<file path="src/rtl/round_robin_dispatch_if.sv">
// ---------------------------------------------------------------------------
// round_robin_dispatch_if
//
// Bundles the input stream and the per-port output bus of the
// round-robin dispatcher. There is one interface for both sides.
//
//   i_valid / o_ready / i_data      producer-side valid/ready stream
//   i_port_en     [PORTS_N]         per-port enable; disabled ports are skipped
//   o_port_valid  [PORTS_N]         one-hot (or zero) valid to each consumer
//   i_port_ready  [PORTS_N]         per-consumer ready
//   o_port_data   [DATA_W]          payload, shared by every consumer
//   o_port_sel    [PORTS_W]         binary index of the port being driven
//
// Modports:
//   slave  - the dispatcher itself
//   master - the environment: the producer plus the bank of consumers
// ---------------------------------------------------------------------------
interface round_robin_dispatch_if #(
    parameter int PORTS_N = 3,
    parameter int DATA_W  = 32
);
    localparam int PORTS_W = $clog2(PORTS_N);

    logic                i_valid;
    logic                o_ready;
    logic [DATA_W-1:0]   i_data;
    logic [PORTS_N-1:0]  i_port_en;
    logic [PORTS_N-1:0]  o_port_valid;
    logic [PORTS_N-1:0]  i_port_ready;
    logic [DATA_W-1:0]   o_port_data;
    logic [PORTS_W-1:0]  o_port_sel;

    modport slave (
        input  i_valid,
        input  i_data,
        input  i_port_en,
        input  i_port_ready,
        output o_ready,
        output o_port_valid,
        output o_port_data,
        output o_port_sel
    );

    modport master (
        output i_valid,
        output i_data,
        output i_port_en,
        output i_port_ready,
        input  o_ready,
        input  o_port_valid,
        input  o_port_data,
        input  o_port_sel
    );
endinterface

</file>
<file path="src/rtl/round_robin_dispatch.sv">
// ---------------------------------------------------------------------------
// round_robin_dispatch
//
// Takes a single valid/ready stream and distributes its beats to PORTS_N
// consumers in strict rotating order. Ports whose enable is low are skipped.
// The output is a one-entry registered stage. A new beat can replace the
// held beat in the same cycle that the held beat is taken, so the block can
// sustain one beat per cycle.
//
// Ports:
//   i_clk      clock
//   i_reset_n  asynchronous active-low reset; a held beat is discarded
//   bus        round_robin_dispatch_if.slave (stream in, port bank out)
//
// The outputs o_port_valid, o_port_data and o_port_sel come straight from
// flops. o_ready depends combinationally on i_port_ready and i_port_en only.
// ---------------------------------------------------------------------------
module round_robin_dispatch #(
    parameter int PORTS_N = 3,
    parameter int DATA_W  = 32
) (
    input  logic                         i_clk,
    input  logic                         i_reset_n,
    round_robin_dispatch_if.slave        bus
);
    localparam int PORTS_W = $clog2(PORTS_N);

    // Returns a mask of all port indices whose binary code has bit b set.
    // The one-hot to binary encoder below uses it.
    function automatic logic [PORTS_N-1:0] bit_mask(input int b);
        logic [PORTS_N-1:0] m;
        m = '0;
        for (int i = 0; i < PORTS_N; i++) begin
            m[i] = ((i >> b) & 1) != 0;
        end
        return m;
    endfunction

    // Held beat. valid_reg is the one-hot target while the stage is full,
    // and zero while it is empty, so "full" is simply |valid_reg.
    logic [PORTS_N-1:0] valid_reg;
    logic [DATA_W-1:0]  data_reg;
    logic [PORTS_W-1:0] sel_idx_reg;
    logic [PORTS_N-1:0] ptr_reg;       // one-hot next-candidate port

    logic [PORTS_N-1:0] ge_ptr;        // ports at or above the pointer
    logic [PORTS_N-1:0] en_hi;
    logic [PORTS_N-1:0] pick_src;
    logic [PORTS_N-1:0] pick;          // one-hot chosen port
    logic [PORTS_W-1:0] pick_idx;
    logic [PORTS_N-1:0] ptr_next;

    logic full;
    logic any_en;
    logic out_fire;
    logic in_fire;

    // -----------------------------------------------------------------------
    // Rotating priority search.
    // ge_ptr is a thermometer mask that covers the pointer and every port
    // above it. If an enabled port exists in that upper region, the lowest
    // one is chosen. Otherwise the search wraps, and the lowest enabled port
    // overall is chosen. Isolating the lowest set bit with x & -x avoids any
    // variable indexing.
    // -----------------------------------------------------------------------
    for (genvar gi = 0; gi < PORTS_N; gi++) begin : g_ge_ptr
        assign ge_ptr[gi] = |ptr_reg[gi:0];
    end

    assign en_hi    = bus.i_port_en & ge_ptr;
    assign pick_src = (|en_hi) ? en_hi : bus.i_port_en;
    assign pick     = pick_src & (~pick_src + PORTS_N'(1));

    // The next candidate is the port after the chosen one, with wrap.
    assign ptr_next = {pick[PORTS_N-2:0], pick[PORTS_N-1]};

    // One-hot to binary encoding of the chosen port.
    for (genvar gi = 0; gi < PORTS_W; gi++) begin : g_enc
        localparam logic [PORTS_N-1:0] MASK = bit_mask(gi);
        assign pick_idx[gi] = |(pick & MASK);
    end

    // -----------------------------------------------------------------------
    // Handshakes
    // -----------------------------------------------------------------------
    assign full     = |valid_reg;
    assign any_en   = |bus.i_port_en;
    // Only the targeted port's ready can complete a transfer.
    assign out_fire = |(valid_reg & bus.i_port_ready);
    // With every port disabled there is nowhere to send a beat, so the
    // input is stalled and the pointer is left untouched.
    assign bus.o_ready = (~full | out_fire) & any_en;
    assign in_fire  = bus.i_valid & bus.o_ready;

    // -----------------------------------------------------------------------
    // Output stage. i_port_en is consulted only when a beat is accepted.
    // Dropping the enable of a port that already holds a beat therefore
    // leaves that beat in place until the port takes it.
    // -----------------------------------------------------------------------
    always_ff @(posedge i_clk or negedge i_reset_n) begin
        if (!i_reset_n) begin
            valid_reg   <= '0;
            data_reg    <= '0;
            sel_idx_reg <= '0;
            ptr_reg     <= PORTS_N'(1);
        end else begin
            if (in_fire) begin
                valid_reg   <= pick;
                data_reg    <= bus.i_data;
                sel_idx_reg <= pick_idx;
                ptr_reg     <= ptr_next;
            end else if (out_fire) begin
                // Data and select keep their last values once the stage empties.
                valid_reg <= '0;
            end
        end
    end

    assign bus.o_port_valid = valid_reg;
    assign bus.o_port_data  = data_reg;
    assign bus.o_port_sel   = sel_idx_reg;

endmodule
</file>
<file path="src/flat_wrapper.sv">
// flat-port wrapper written by rule: the top's interface ports become plain ports
module round_robin_dispatch_flat 
#(
    parameter int PORTS_N = 3,
    parameter int DATA_W  = 32
)
  (i_clk, i_reset_n, bus_i_valid, bus_i_data, bus_i_port_en, bus_i_port_ready, bus_o_ready, bus_o_port_valid, bus_o_port_data, bus_o_port_sel);
  round_robin_dispatch_if #(.PORTS_N(PORTS_N), .DATA_W(DATA_W)) bus_i ();
  input  logic i_clk;
  input  logic i_reset_n;
  input wire logic [$bits(bus_i.i_valid)-1:0] bus_i_valid;
  input wire logic [$bits(bus_i.i_data)-1:0] bus_i_data;
  input wire logic [$bits(bus_i.i_port_en)-1:0] bus_i_port_en;
  input wire logic [$bits(bus_i.i_port_ready)-1:0] bus_i_port_ready;
  output wire logic [$bits(bus_i.o_ready)-1:0] bus_o_ready;
  output wire logic [$bits(bus_i.o_port_valid)-1:0] bus_o_port_valid;
  output wire logic [$bits(bus_i.o_port_data)-1:0] bus_o_port_data;
  output wire logic [$bits(bus_i.o_port_sel)-1:0] bus_o_port_sel;
  assign bus_i.i_valid = bus_i_valid;
  assign bus_i.i_data = bus_i_data;
  assign bus_i.i_port_en = bus_i_port_en;
  assign bus_i.i_port_ready = bus_i_port_ready;
  assign bus_o_ready = bus_i.o_ready;
  assign bus_o_port_valid = bus_i.o_port_valid;
  assign bus_o_port_data = bus_i.o_port_data;
  assign bus_o_port_sel = bus_i.o_port_sel;
  round_robin_dispatch #(.PORTS_N(PORTS_N), .DATA_W(DATA_W)) u_core (.i_clk(i_clk), .i_reset_n(i_reset_n), .bus(bus_i));
endmodule
</file>
<file path="config.mk">
export PLATFORM = asap7
export DESIGN_NAME = round_robin_dispatch_flat
export DESIGN_NICKNAME = d
export VERILOG_FILES = /design/src/rtl/round_robin_dispatch_if.sv /design/src/rtl/round_robin_dispatch.sv /design/src/flat_wrapper.sv
export SDC_FILE = /design/constraint.sdc
export NUM_CORES = 1
export LEC_CHECK = 0
export ABC_AREA = 1
export BUFFER_PORTS_ARGS = -buffer_cell BUFx2_ASAP7_75t_R
export CORE_ASPECT_RATIO = 0.6
export CORE_UTILIZATION = 55
export CORNER = TC
export DETAILED_ROUTE_END_ITERATION = 16
export GPL_ROUTABILITY_DRIVEN = 0
export PLACE_DENSITY = 0.87
export SETUP_SLACK_MARGIN = 10.0
export SKIP_CTS_REPAIR_TIMING = 1
export SLEW_MARGIN = 20
export SYNTH_ARGS = -nofsm -noshare
export SYNTH_HDL_FRONTEND = slang
export SYNTH_SLANG_ARGS = --single-unit
export TNS_END_PERCENT = 1
</file>
<file path="constraint.sdc">
# times in ps, capacitances in fF
create_clock -name i_clk -period 485 [get_ports i_clk]
set_input_delay 72.75 -clock i_clk [delete_from_list [all_inputs] [get_ports i_clk]]
set_output_delay 72.75 -clock i_clk [all_outputs]
set_load 5 [all_outputs]
</file>
==> results.yml, run 1 <==
run_status:
  outcome: "complete, no violations"
synthesis:
  syn_area_per_cell_um2: 0.149
  synth_area_leaders: "DFFASRHQNx1 (52%), OAI21x1 (17%), NAND2x1 (11%)"
  synth_top_area_cell: "DFFASRHQNx1"
  synth-simple-area-share_pct: 18.2
  synthAdderAreaFrac_pct: 0
  yosysUniqueCellTypes: 19
  synth-seq-area-share_pct: 51.8
  synth_top_area_share_pct: 51.8
  yosys_warnings: 1
  synth_compound_area_share_pct: 18.9
  synth_comb_area_leader: "compound AO/OA/AOI/OAI gates"
  synth_seq_cells: 39
  synthCells: 192
  syn_area_um2: 28.5
  synth_xor_area_share_pct: 0
sta:
  fin_crit_sh_pct: 65.8
  skew_ps: 5.37
  finalSetupViolCount: 0
  hold_viol: 0
  max_freq_mhz: 3130
  slew_violations: 0
  slew_headroom_pct: 45.3
  tightest_slew_ps: 175
  grt_setup_unrepaired: "no"
  setup-tns-final_ps: 0
  period_needed_ps: 319
drt:
  ant_nets: 0
  wl_per_cell_um: 1.46
  drt_iter0_drc: 63
  drt_pre_antenna_iters: 3
  wl_um: 510
  drc: 0
  routed_via_density: 5.65
  vias: 1972
grt:
  grt_pass1_wl_um: 844
  grt_max_degree: 69
  grt_usage_pct: 7.62
  gr-total-overflow: 0
  grt_pass1_vias: 1926
worst_setup_path:
  required_ps: 412
  end_kind: "primary output"
  r2r_cells: 8
  rr_endpoint: "u_core.bus.o_port_data[12]$_DFFE_PN0P_"
  crit_arrival_ps: 247
  r2r_setup_slack_ps: 184
  crit-reg2reg-launch: "u_core.bus.o_port_valid[0]$_DFFE_PN0P_"
  critPathKind: "reg -> out"
  cp_max_fo: 3
  startpoint_type: "flop"
min_path:
  hold_path_end: "u_core.bus.o_port_data[28]$_DFFE_PN0P_"
  whs_path_depth: 3
  hold_class: "in -> reg"
  hold_start: "bus_i_data[28]"
cts:
  htreeDepth: 2
  path_clk_slew_ps: 35
  cts_buffers: 5
  clk_latency_ps: 53
  cts_root_buf: "BUFx2"
  clock_path_buffers: 2
  cts_sinks: 39
  cts_tree: "built"
placed_design:
  portBuffers: 78
  placed_area_um2: 36.1
  dp_hpwl_um: 411
finish:
  largest_reg_flops: 32
  fin_area_um2: 36.8
  antenna_cells: 0
  syn2layout_area_growth_pct: 29.1
  finalNetCount: 349
  drive_gt1_share_pct: 32.4
  mostFrequentLayoutCells: "BUFx2 (85), INVx1 (43), OAI21x1 (42)"
  final_common_cell: "BUFx2"
floorplan:
  start_util_pct: 57.3
  core_um2: 49.9
  placementRows: 20
  boundaryPins: 79
  die_x_um: 11.3
  fp.dieH_um: 7.58
  die_area_um2: 85.7
power:
  p_clk_share_pct: 9.5
  p_switching_uw: 275
  power_frac_seq_pct: 36.0
  power.internal_uw: 280
  power.density_nw_per_um2: 15100
  ir_drop_uv: 7130
  sw_frac_of_total_pct: 49.5
  pwr-share-comb_pct: 54.5
  p_leak_nw: 22.9
flow_run:
  maxCapViolCount: 0
-- cell usage after synthesis --
cell type	instances
AND2x2	2
BUFx3	3
NAND2x1	37
AOI21x1	1
BUFx2	2
TIEHIx1	1
BUFx12f	2
NAND3x1	2
NAND2x2	6
DFFASRHQNx1	39
BUFx6f	1
INVx2	3
AND3x1	1
AO31x2	1
INVx1	43
OAI22x1	1
NOR2x2	1
NOR2x1	4
OAI21x1	42
-- metrics by stage --
| step | hold WS, ps | utilization, % | setup WS, ps | power (mW) | std cells |
|---|---|---|---|---|---|
| global route | 29.9 | 73.9 | 154 | 0.577 | 349 |
| finish | 34.6 | 73.9 | 166 | 0.555 | 349 |
| CTS | 34.5 | 73.9 | 164 | 0.559 | 349 |
| floorplan | 46.1 | - | 231 | 0.447 | 230 |
| detailed placement | 56.7 | 72.5 | 173 | 0.508 | 341 |
| global placement | 56.4 | 72.5 | 179 | 0.503 | 341 |
-- final cells by class --
class                      count  area, um^2
sequential                    39        14.8
fill                         289        13.0
multi-input combinational     98        10.6
timing repair buffer          79        5.83
inverter                      46        2.06
tie                           39        1.71
tap                           40        1.17
clock buffer                   8       0.714
-- worst max path at each step --
stage	startpoint	end	slack (ps)	cells past startpoint
global route	u_core.bus.o_port_valid[0]$_DFFE_PN0P_	bus_o_ready	154	6
finish	u_core.bus.o_port_valid[2]$_DFFE_PN0P_	bus_o_ready	166	6
detailed placement	bus_i_port_en[2]	u_core.bus.o_port_data[2]$_DFFE_PN0P_	173	9
CTS	u_core.bus.o_port_valid[2]$_DFFE_PN0P_	bus_o_ready	164	6
global placement	bus_i_port_en[2]	u_core.bus.o_port_data[5]$_DFFE_PN0P_	179	9
floorplan	u_core.bus.o_port_valid[2]$_DFFE_PN0P_	u_core.bus.o_port_sel[0]$_DFFE_PN0P_	231	8
-- worst max-delay path, stage by stage, from the launching register on --
cell	delay (ps)
DFFASRHQNx1	78
INVx2	20
NAND2x2	13
NAND2x1	15
NOR2x1	13
AOI21x1	22
BUFx2	34
-- power by group through the flow --
stage | Combinational [mW] | Clock, mW | Sequential [mW]
2_1_floorplan | 0.250 | 0 | 0.197
3_3_place_gp | 0.300 | 0 | 0.202
3_5_place_dp | 0.306 | 0 | 0.203
4_1_cts | 0.306 | 0.0531 | 0.200
5_1_grt | 0.318 | 0.0560 | 0.203
6_report | 0.303 | 0.0526 | 0.200
-- cells by family after synthesis --
family / after synthesis
compound gates: 45
buf+inv: 54
flops: 39
other cells: 1
simple gates: 53
-- routing by layer --
layer	routed length [um]	global-route usage, %	part of all wire [%]
M6	0	0	0
M2	183	17.6	36
M5	30	2.95	5.9
M3	212	12.9	42
M4	84	4.69	16
M7	0	0	0
(Power assumes the default switching activity.)
==> run 2, diff against run 1 <==
ABC_AREA = 0   (was 1)
CORE_UTILIZATION = 45   (was 55)
PLACE_DENSITY = 0.77   (was 0.87)
clock period = 290 ps   (was 485 ps; I/O delays follow)
==> run 2 against run 1 <==
  * Sequential power increased by 47%
  * First-iteration DRC count decreased by 17%
  * Clock-buffer cell count decreased by 1
  * Cell count increased by 1.1%
  * Clock skew decreased by 0.39 ps
  * Clock power increased by 82%
  * Critical endpoint unchanged
  * Highest routed layer unchanged
==> results.yml, run 2 <==
run_status:
  outcome: "complete, no violations"
sta:
  hold_viol: 0
  grt_setup_unrepaired: "yes"
  layout_setup_ws_ps: 4.89
  tightest_slew_ps: 117
  max_freq_mhz: 3510
  slew_violations: 0
  finalSetupViolCount: 0
  fin_crit_sh_pct: 98.3
  slew_headroom_pct: 63.5
  period_needed_ps: 285
  skew_ps: 4.98
  whs_ps: 5.68
finish:
  finalNetCount: 351
  final_common_cell: "BUFx2"
  syn2layout_area_growth_pct: 35.5
  drive_gt1_share_pct: 55.0
  antenna_cells: 0
  final_cells: 353
  nFillCells: 326
  largest_reg_flops: 32
  mostFrequentLayoutCells: "BUFx2 (84), INVx1 (41), DFFASRHQNx1 (39), TIEHIx1 (39), AND2x2 (36)"
power:
  p_total_uw: 969
  ir_drop_uv: 11300
  p_leak_nw: 24.9
  power.density_nw_per_um2: 26700
floorplan:
  die_area_um2: 95.3
  start_util_pct: 47.7
  die_x_um: 12.0
  boundaryPins: 79
  core_um2: 56.0
  fp.dieH_um: 7.97
  placementRows: 21
worst_setup_path:
  crit_slowest_cell: "DFFASRHQNx1"
  crit_chain: "INVx4 -> AO222x2 -> OA21x2 -> BUFx6f"
  required_ps: 247
  cp_max_fo: 3
  critPathMaxStageDelay_ps: 80
  crit_family: "flip-flops"
  critPathKind: "reg -> out"
  startpoint_type: "flop"
  end_kind: "primary output"
  path_buf_inv: 2
  crit_arrival_ps: 242
flow_run:
  maxCapViolCount: 0
drt:
  drt_pre_antenna_iters: 4
  drc: 0
  wl_um: 543
  vias: 1943
  routed_via_density: 5.50
  wl_per_cell_um: 1.54
  ant_nets: 0
  drt_iter0_drc: 52
cts:
  clock_path_buffers: 2
  cts_sinks: 39
  clk_latency_ps: 52
  htreeDepth: 2
  cts_buffers: 5
  cts_root_buf: "BUFx2"
  cts_tree: "built"
  path_clk_slew_ps: 34
synthesis:
  synth_top_area_share_pct: 55.3
  synth_seq_cells: 39
  synth_common_cells: "INVx1 (41), DFFASRHQNx1 (39), AND2x2 (36)"
  yosysUniqueCellTypes: 22
  async_flop_share_pct: 100
  synth_top_area_cell: "DFFASRHQNx1"
  synthCells: 181
  synth_ff_type: "DFFASRHQNx1"
  yosys_warnings: 1
  syn_area_per_cell_um2: 0.148
  synth_area_leaders: "DFFASRHQNx1 (55%), AND2x2 (12%), AO21x2 (10%)"
  syn_area_um2: 26.8
  synth-seq-area-share_pct: 55.3
  yosysMostFrequentCell: "INVx1"
grt:
  grt_usage_pct: 7.10
  grt_pass1_wl_um: 844
  grt_pass1_vias: 1904
  gr-total-overflow: 0
  grt_max_degree: 38
placed_design:
  dp.cells: 335
  portBuffers: 78
  pre_cts_ws_ps: 41.0
  dp_hpwl_um: 421
min_path:
  hold_class: "in -> reg"
==> run 2: cell families (layout without fill, tap and decap cells) <==
kind of cell,Yosys count,after routing,share of synthesized area [%]
buffers and inverters,51,143,11.6
AO/OA/AOI/OAI,46,46,18.1
other,1,39,0.163
AND/OR/NAND/NOR,44,44,14.8
flip-flops,39,39,55.3
==> run 2: layer usage <==
layer  global-route usage, %  routed length (um)  up-vias
M3                      12.1                 218      137
M5                      2.63                  37        0
M7                         0                   0        -
M1                         -                   -      769
M6                         0                   0        0
M2                      15.9                 198      999
M4                      4.87                  89       38
==> run 2: path summary, 6_finish.rpt <==
check / start / end / slack, ps / cells past startpoint
min in group asynchronous: i_reset_n / u_core.bus.o_port_data[10]$_DFFE_PN0P_ / 13 / 2
worst max register to register: u_core.bus.o_port_valid[2]$_DFFE_PN0P_ / u_core.bus.o_port_data[23]$_DFFE_PN0P_ / 20 / 6
worst min register to register: u_core.bus.o_port_sel[0]$_DFFE_PN0P_ / u_core.bus.o_port_sel[0]$_DFFE_PN0P_ / 55 / 1
worst min-delay path: bus_i_data[16] / u_core.bus.o_port_data[16]$_DFFE_PN0P_ / 6 / 2
max in group asynchronous: i_reset_n / u_core.bus.o_port_data[1]$_DFFE_PN0P_ / 191 / 3
worst max-delay path: u_core.bus.o_port_valid[2]$_DFFE_PN0P_ / bus_o_ready / 5 / 4
==> run 2: metrics by stage <==
step / area (um^2) / util (%) / TNS (ps)
floorplan: 28.4 / - / 0
global placement: 34.5 / 61.6 / 0
detailed placement: 34.5 / 61.6 / 0
CTS: 35.3 / 63.0 / -7.26
global route: 36.2 / 64.7 / -3.36
finish: 36.2 / 64.7 / 0
==> run 2: where the power goes <==
part           internal, mW  leakage, nW  switching [mW]
Combinational         0.270         17.3           0.309
Sequential            0.263         6.56          0.0306
Clock                0.0449        0.964          0.0509
Total                 0.578         24.9           0.391
==> run 2: cell type report <==
type / count / area, um^2 / share of cell area, %
sequential: 39 / 14.8 / 40.8
multi-input combinational: 90 / 8.82 / 24.3
timing repair buffer: 91 / 6.87 / 18.9
inverter: 44 / 2.03 / 5.59
tie: 39 / 1.71 / 4.71
tap: 42 / 1.22 / 3.38
clock buffer: 7 / 0.744 / 2.05
clock inverter: 1 / 0.0729 / 0.201
==> run 3, diff against run 2 <==
BUFFER_PORTS_ARGS = -buffer_cell BUFx4_ASAP7_75t_R   (was -buffer_cell BUFx2_ASAP7_75t_R)
CORE_MARGIN = 2   (was unset)
==> run 3 against run 2 <==
  * Clock skew shrank 0.34 ps
  * Maximum frequency shrank 0.15%
  * Wire length grew 14%
  * Clock-buffer cell count is the same
  * Via count grew 0.41%
  * Global-route usage shrank 1.7 points
  * Setup slack lost 0.42 ps
  * Critical path type unchanged
  * Highest routed layer unchanged
==> results.yml, run 3 (synthesis gave the netlist of run 2 again) <==
run_status:
  outcome: "complete, no violations"
sta:
  max_freq_mhz: 3500
  slew_headroom_pct: 68.5
  tightest_slew_ps: 101
  skew_ps: 4.64
  hold_viol: 0
  fin_crit_sh_pct: 98.5
  grt_setup_unrepaired: "yes"
  period_needed_ps: 286
  finalSetupViolCount: 0
  slew_violations: 0
  setup-tns-final_ps: 0
worst_setup_path:
  path_buf_inv: 2
  end_kind: "primary output"
  crit_slowest_cell: "DFFASRHQNx1"
  crit_chain: "INVx4 -> AO222x2 -> OA21x2 -> BUFx6f"
  r2r_cells: 6
  crit-reg2reg-launch: "u_core.bus.o_port_valid[2]$_DFFE_PN0P_"
  crit_arrival_ps: 242
  critPathMaxStageDelay_ps: 83
  r2r_setup_slack_ps: 26
  rr_endpoint: "u_core.bus.o_port_data[7]$_DFFE_PN0P_"
  cp_max_fo: 4
  required_ps: 247
  critPathKind: "reg -> out"
  crit_family: "flip-flops"
  startpoint_type: "flop"
grt:
  grt_pass1_vias: 1860
  grt_max_degree: 40
  grt_usage_pct: 5.41
  gr-total-overflow: 0
  grt_pass1_wl_um: 965
finish:
  largest_reg_flops: 32
  final_common_cell: "BUFx4"
  syn2layout_area_growth_pct: 41.3
  multi_input_area_um2: 8.82
  drive_gt1_share_pct: 53.8
  mostFrequentLayoutCells: "BUFx4 (77), INVx1 (41), DFFASRHQNx1 (39), TIEHIx1 (39), AND2x2 (36)"
  antenna_cells: 0
  finalNetCount: 343
  fin_area_um2: 37.8
  regArea_um2: 14.8
  nFillCells: 332
drt:
  drt_iter0_drc: 29
  wl_m2_um: 239
  wl_per_cell_um: 1.79
  route.m3.wl_um: 242
  routed_via_density: 5.66
  wl_um: 619
  vias: 1951
  drc: 0
  ant_nets: 0
  dr_wl_m4_um: 105
  drt_pre_antenna_iters: 2
cts:
  cts_root_buf: "BUFx2"
  cts_buffers: 5
  cts_sinks: 39
  clk_latency_ps: 53
  htreeDepth: 2
  clock_path_buffers: 2
  path_clk_slew_ps: 37
  cts_tree: "built"
min_path:
  hold_start: "bus_i_data[12]"
  whs_path_depth: 2
  hold_class: "in -> reg"
  hold_path_end: "u_core.bus.o_port_data[12]$_DFFE_PN0P_"
floorplan:
  fp.dieH_um: 9.97
  die_x_um: 14.0
  boundaryPins: 79
  placementRows: 21
  die_area_um2: 139
  core_um2: 56.0
  start_util_pct: 47.7
flow_run:
  maxCapViolCount: 0
power:
  ir_drop_uv: 11300
  power.density_nw_per_um2: 26700
  p_leak_nw: 28.0
placed_design:
  dp_hpwl_um: 491
  portBuffers: 78
  placed_area_um2: 36.7
run 3: worst max-delay path by stage:
| stage | startpoint | end | slack (ps) | depth (start not counted) |
|---|---|---|---|---|
| 6_report | u_core.bus.o_port_valid[2]$_DFFE_PN0P_ | bus_o_ready | 4 | 4 |
| 5_1_grt | u_core.bus.o_port_valid[2]$_DFFE_PN0P_ | bus_o_ready | -4 | 4 |
| 4_1_cts | u_core.bus.o_port_valid[2]$_DFFE_PN0P_ | bus_o_ready | -12 | 4 |
| 3_5_place_dp | u_core.bus.o_port_valid[2]$_DFFE_PN0P_ | u_core.bus.o_port_data[17]$_DFFE_PN0P_ | 41 | 5 |
| 3_3_place_gp | u_core.bus.o_port_valid[2]$_DFFE_PN0P_ | u_core.ptr_reg[0]$_DFFE_PN1P_ | 42 | 5 |
| 2_1_floorplan | u_core.bus.o_port_valid[2]$_DFFE_PN0P_ | u_core.ptr_reg[0]$_DFFE_PN1P_ | 18 | 6 |
run 3: routing by layer:
| layer | share of wire [%] | GRT usage (%) | vias to the layer above |
|---|---|---|---|
| M1 | - | - | 753 |
| M2 | 39 | 12.0 | 1006 |
| M3 | 39 | 8.69 | 156 |
| M4 | 17 | 4.58 | 36 |
| M5 | 4.8 | 1.72 | 0 |
| M6 | 0 | 0 | 0 |
| M7 | 0 | 0 | - |
run 3: worst register-to-register path, stage delays in order (launching register included):
cell,delay [ps]
DFFASRHQNx1,83
INVx4,11
AO222x2,45
OA21x2,28
BUFx3,19
AND2x6,36
AO21x2,38
run 3: stage by stage:
step	hold slack, ps	instances	util [%]	worst slack (ps)	total power, mW
2_1_floorplan	16.8	219	-	17.8	0.750
3_3_place_gp	57.1	334	65.5	42.4	0.906
3_5_place_dp	57.3	334	65.5	40.6	0.911
4_1_cts	-0.194	342	67.0	-11.7	1.00
5_1_grt	5.69	345	67.5	-3.86	1.04
6_report	10.6	345	67.5	4.47	1.01
run 3: power breakdown:
group	internal (mW)	total (mW)	switching [mW]
combinational	0.307	0.616	0.309
clock	0.0449	0.0966	0.0518
sequential	0.263	0.296	0.0327
run 3: cell type report:
cell class                 count  share of cell area, %
sequential                    39                   39.1
multi-input combinational     90                   23.3
timing repair buffer          83                   22.3
inverter                      44                   5.36
tie                           39                   4.51
tap                           42                   3.24
clock buffer                   7                   1.97
clock inverter                 1                  0.193
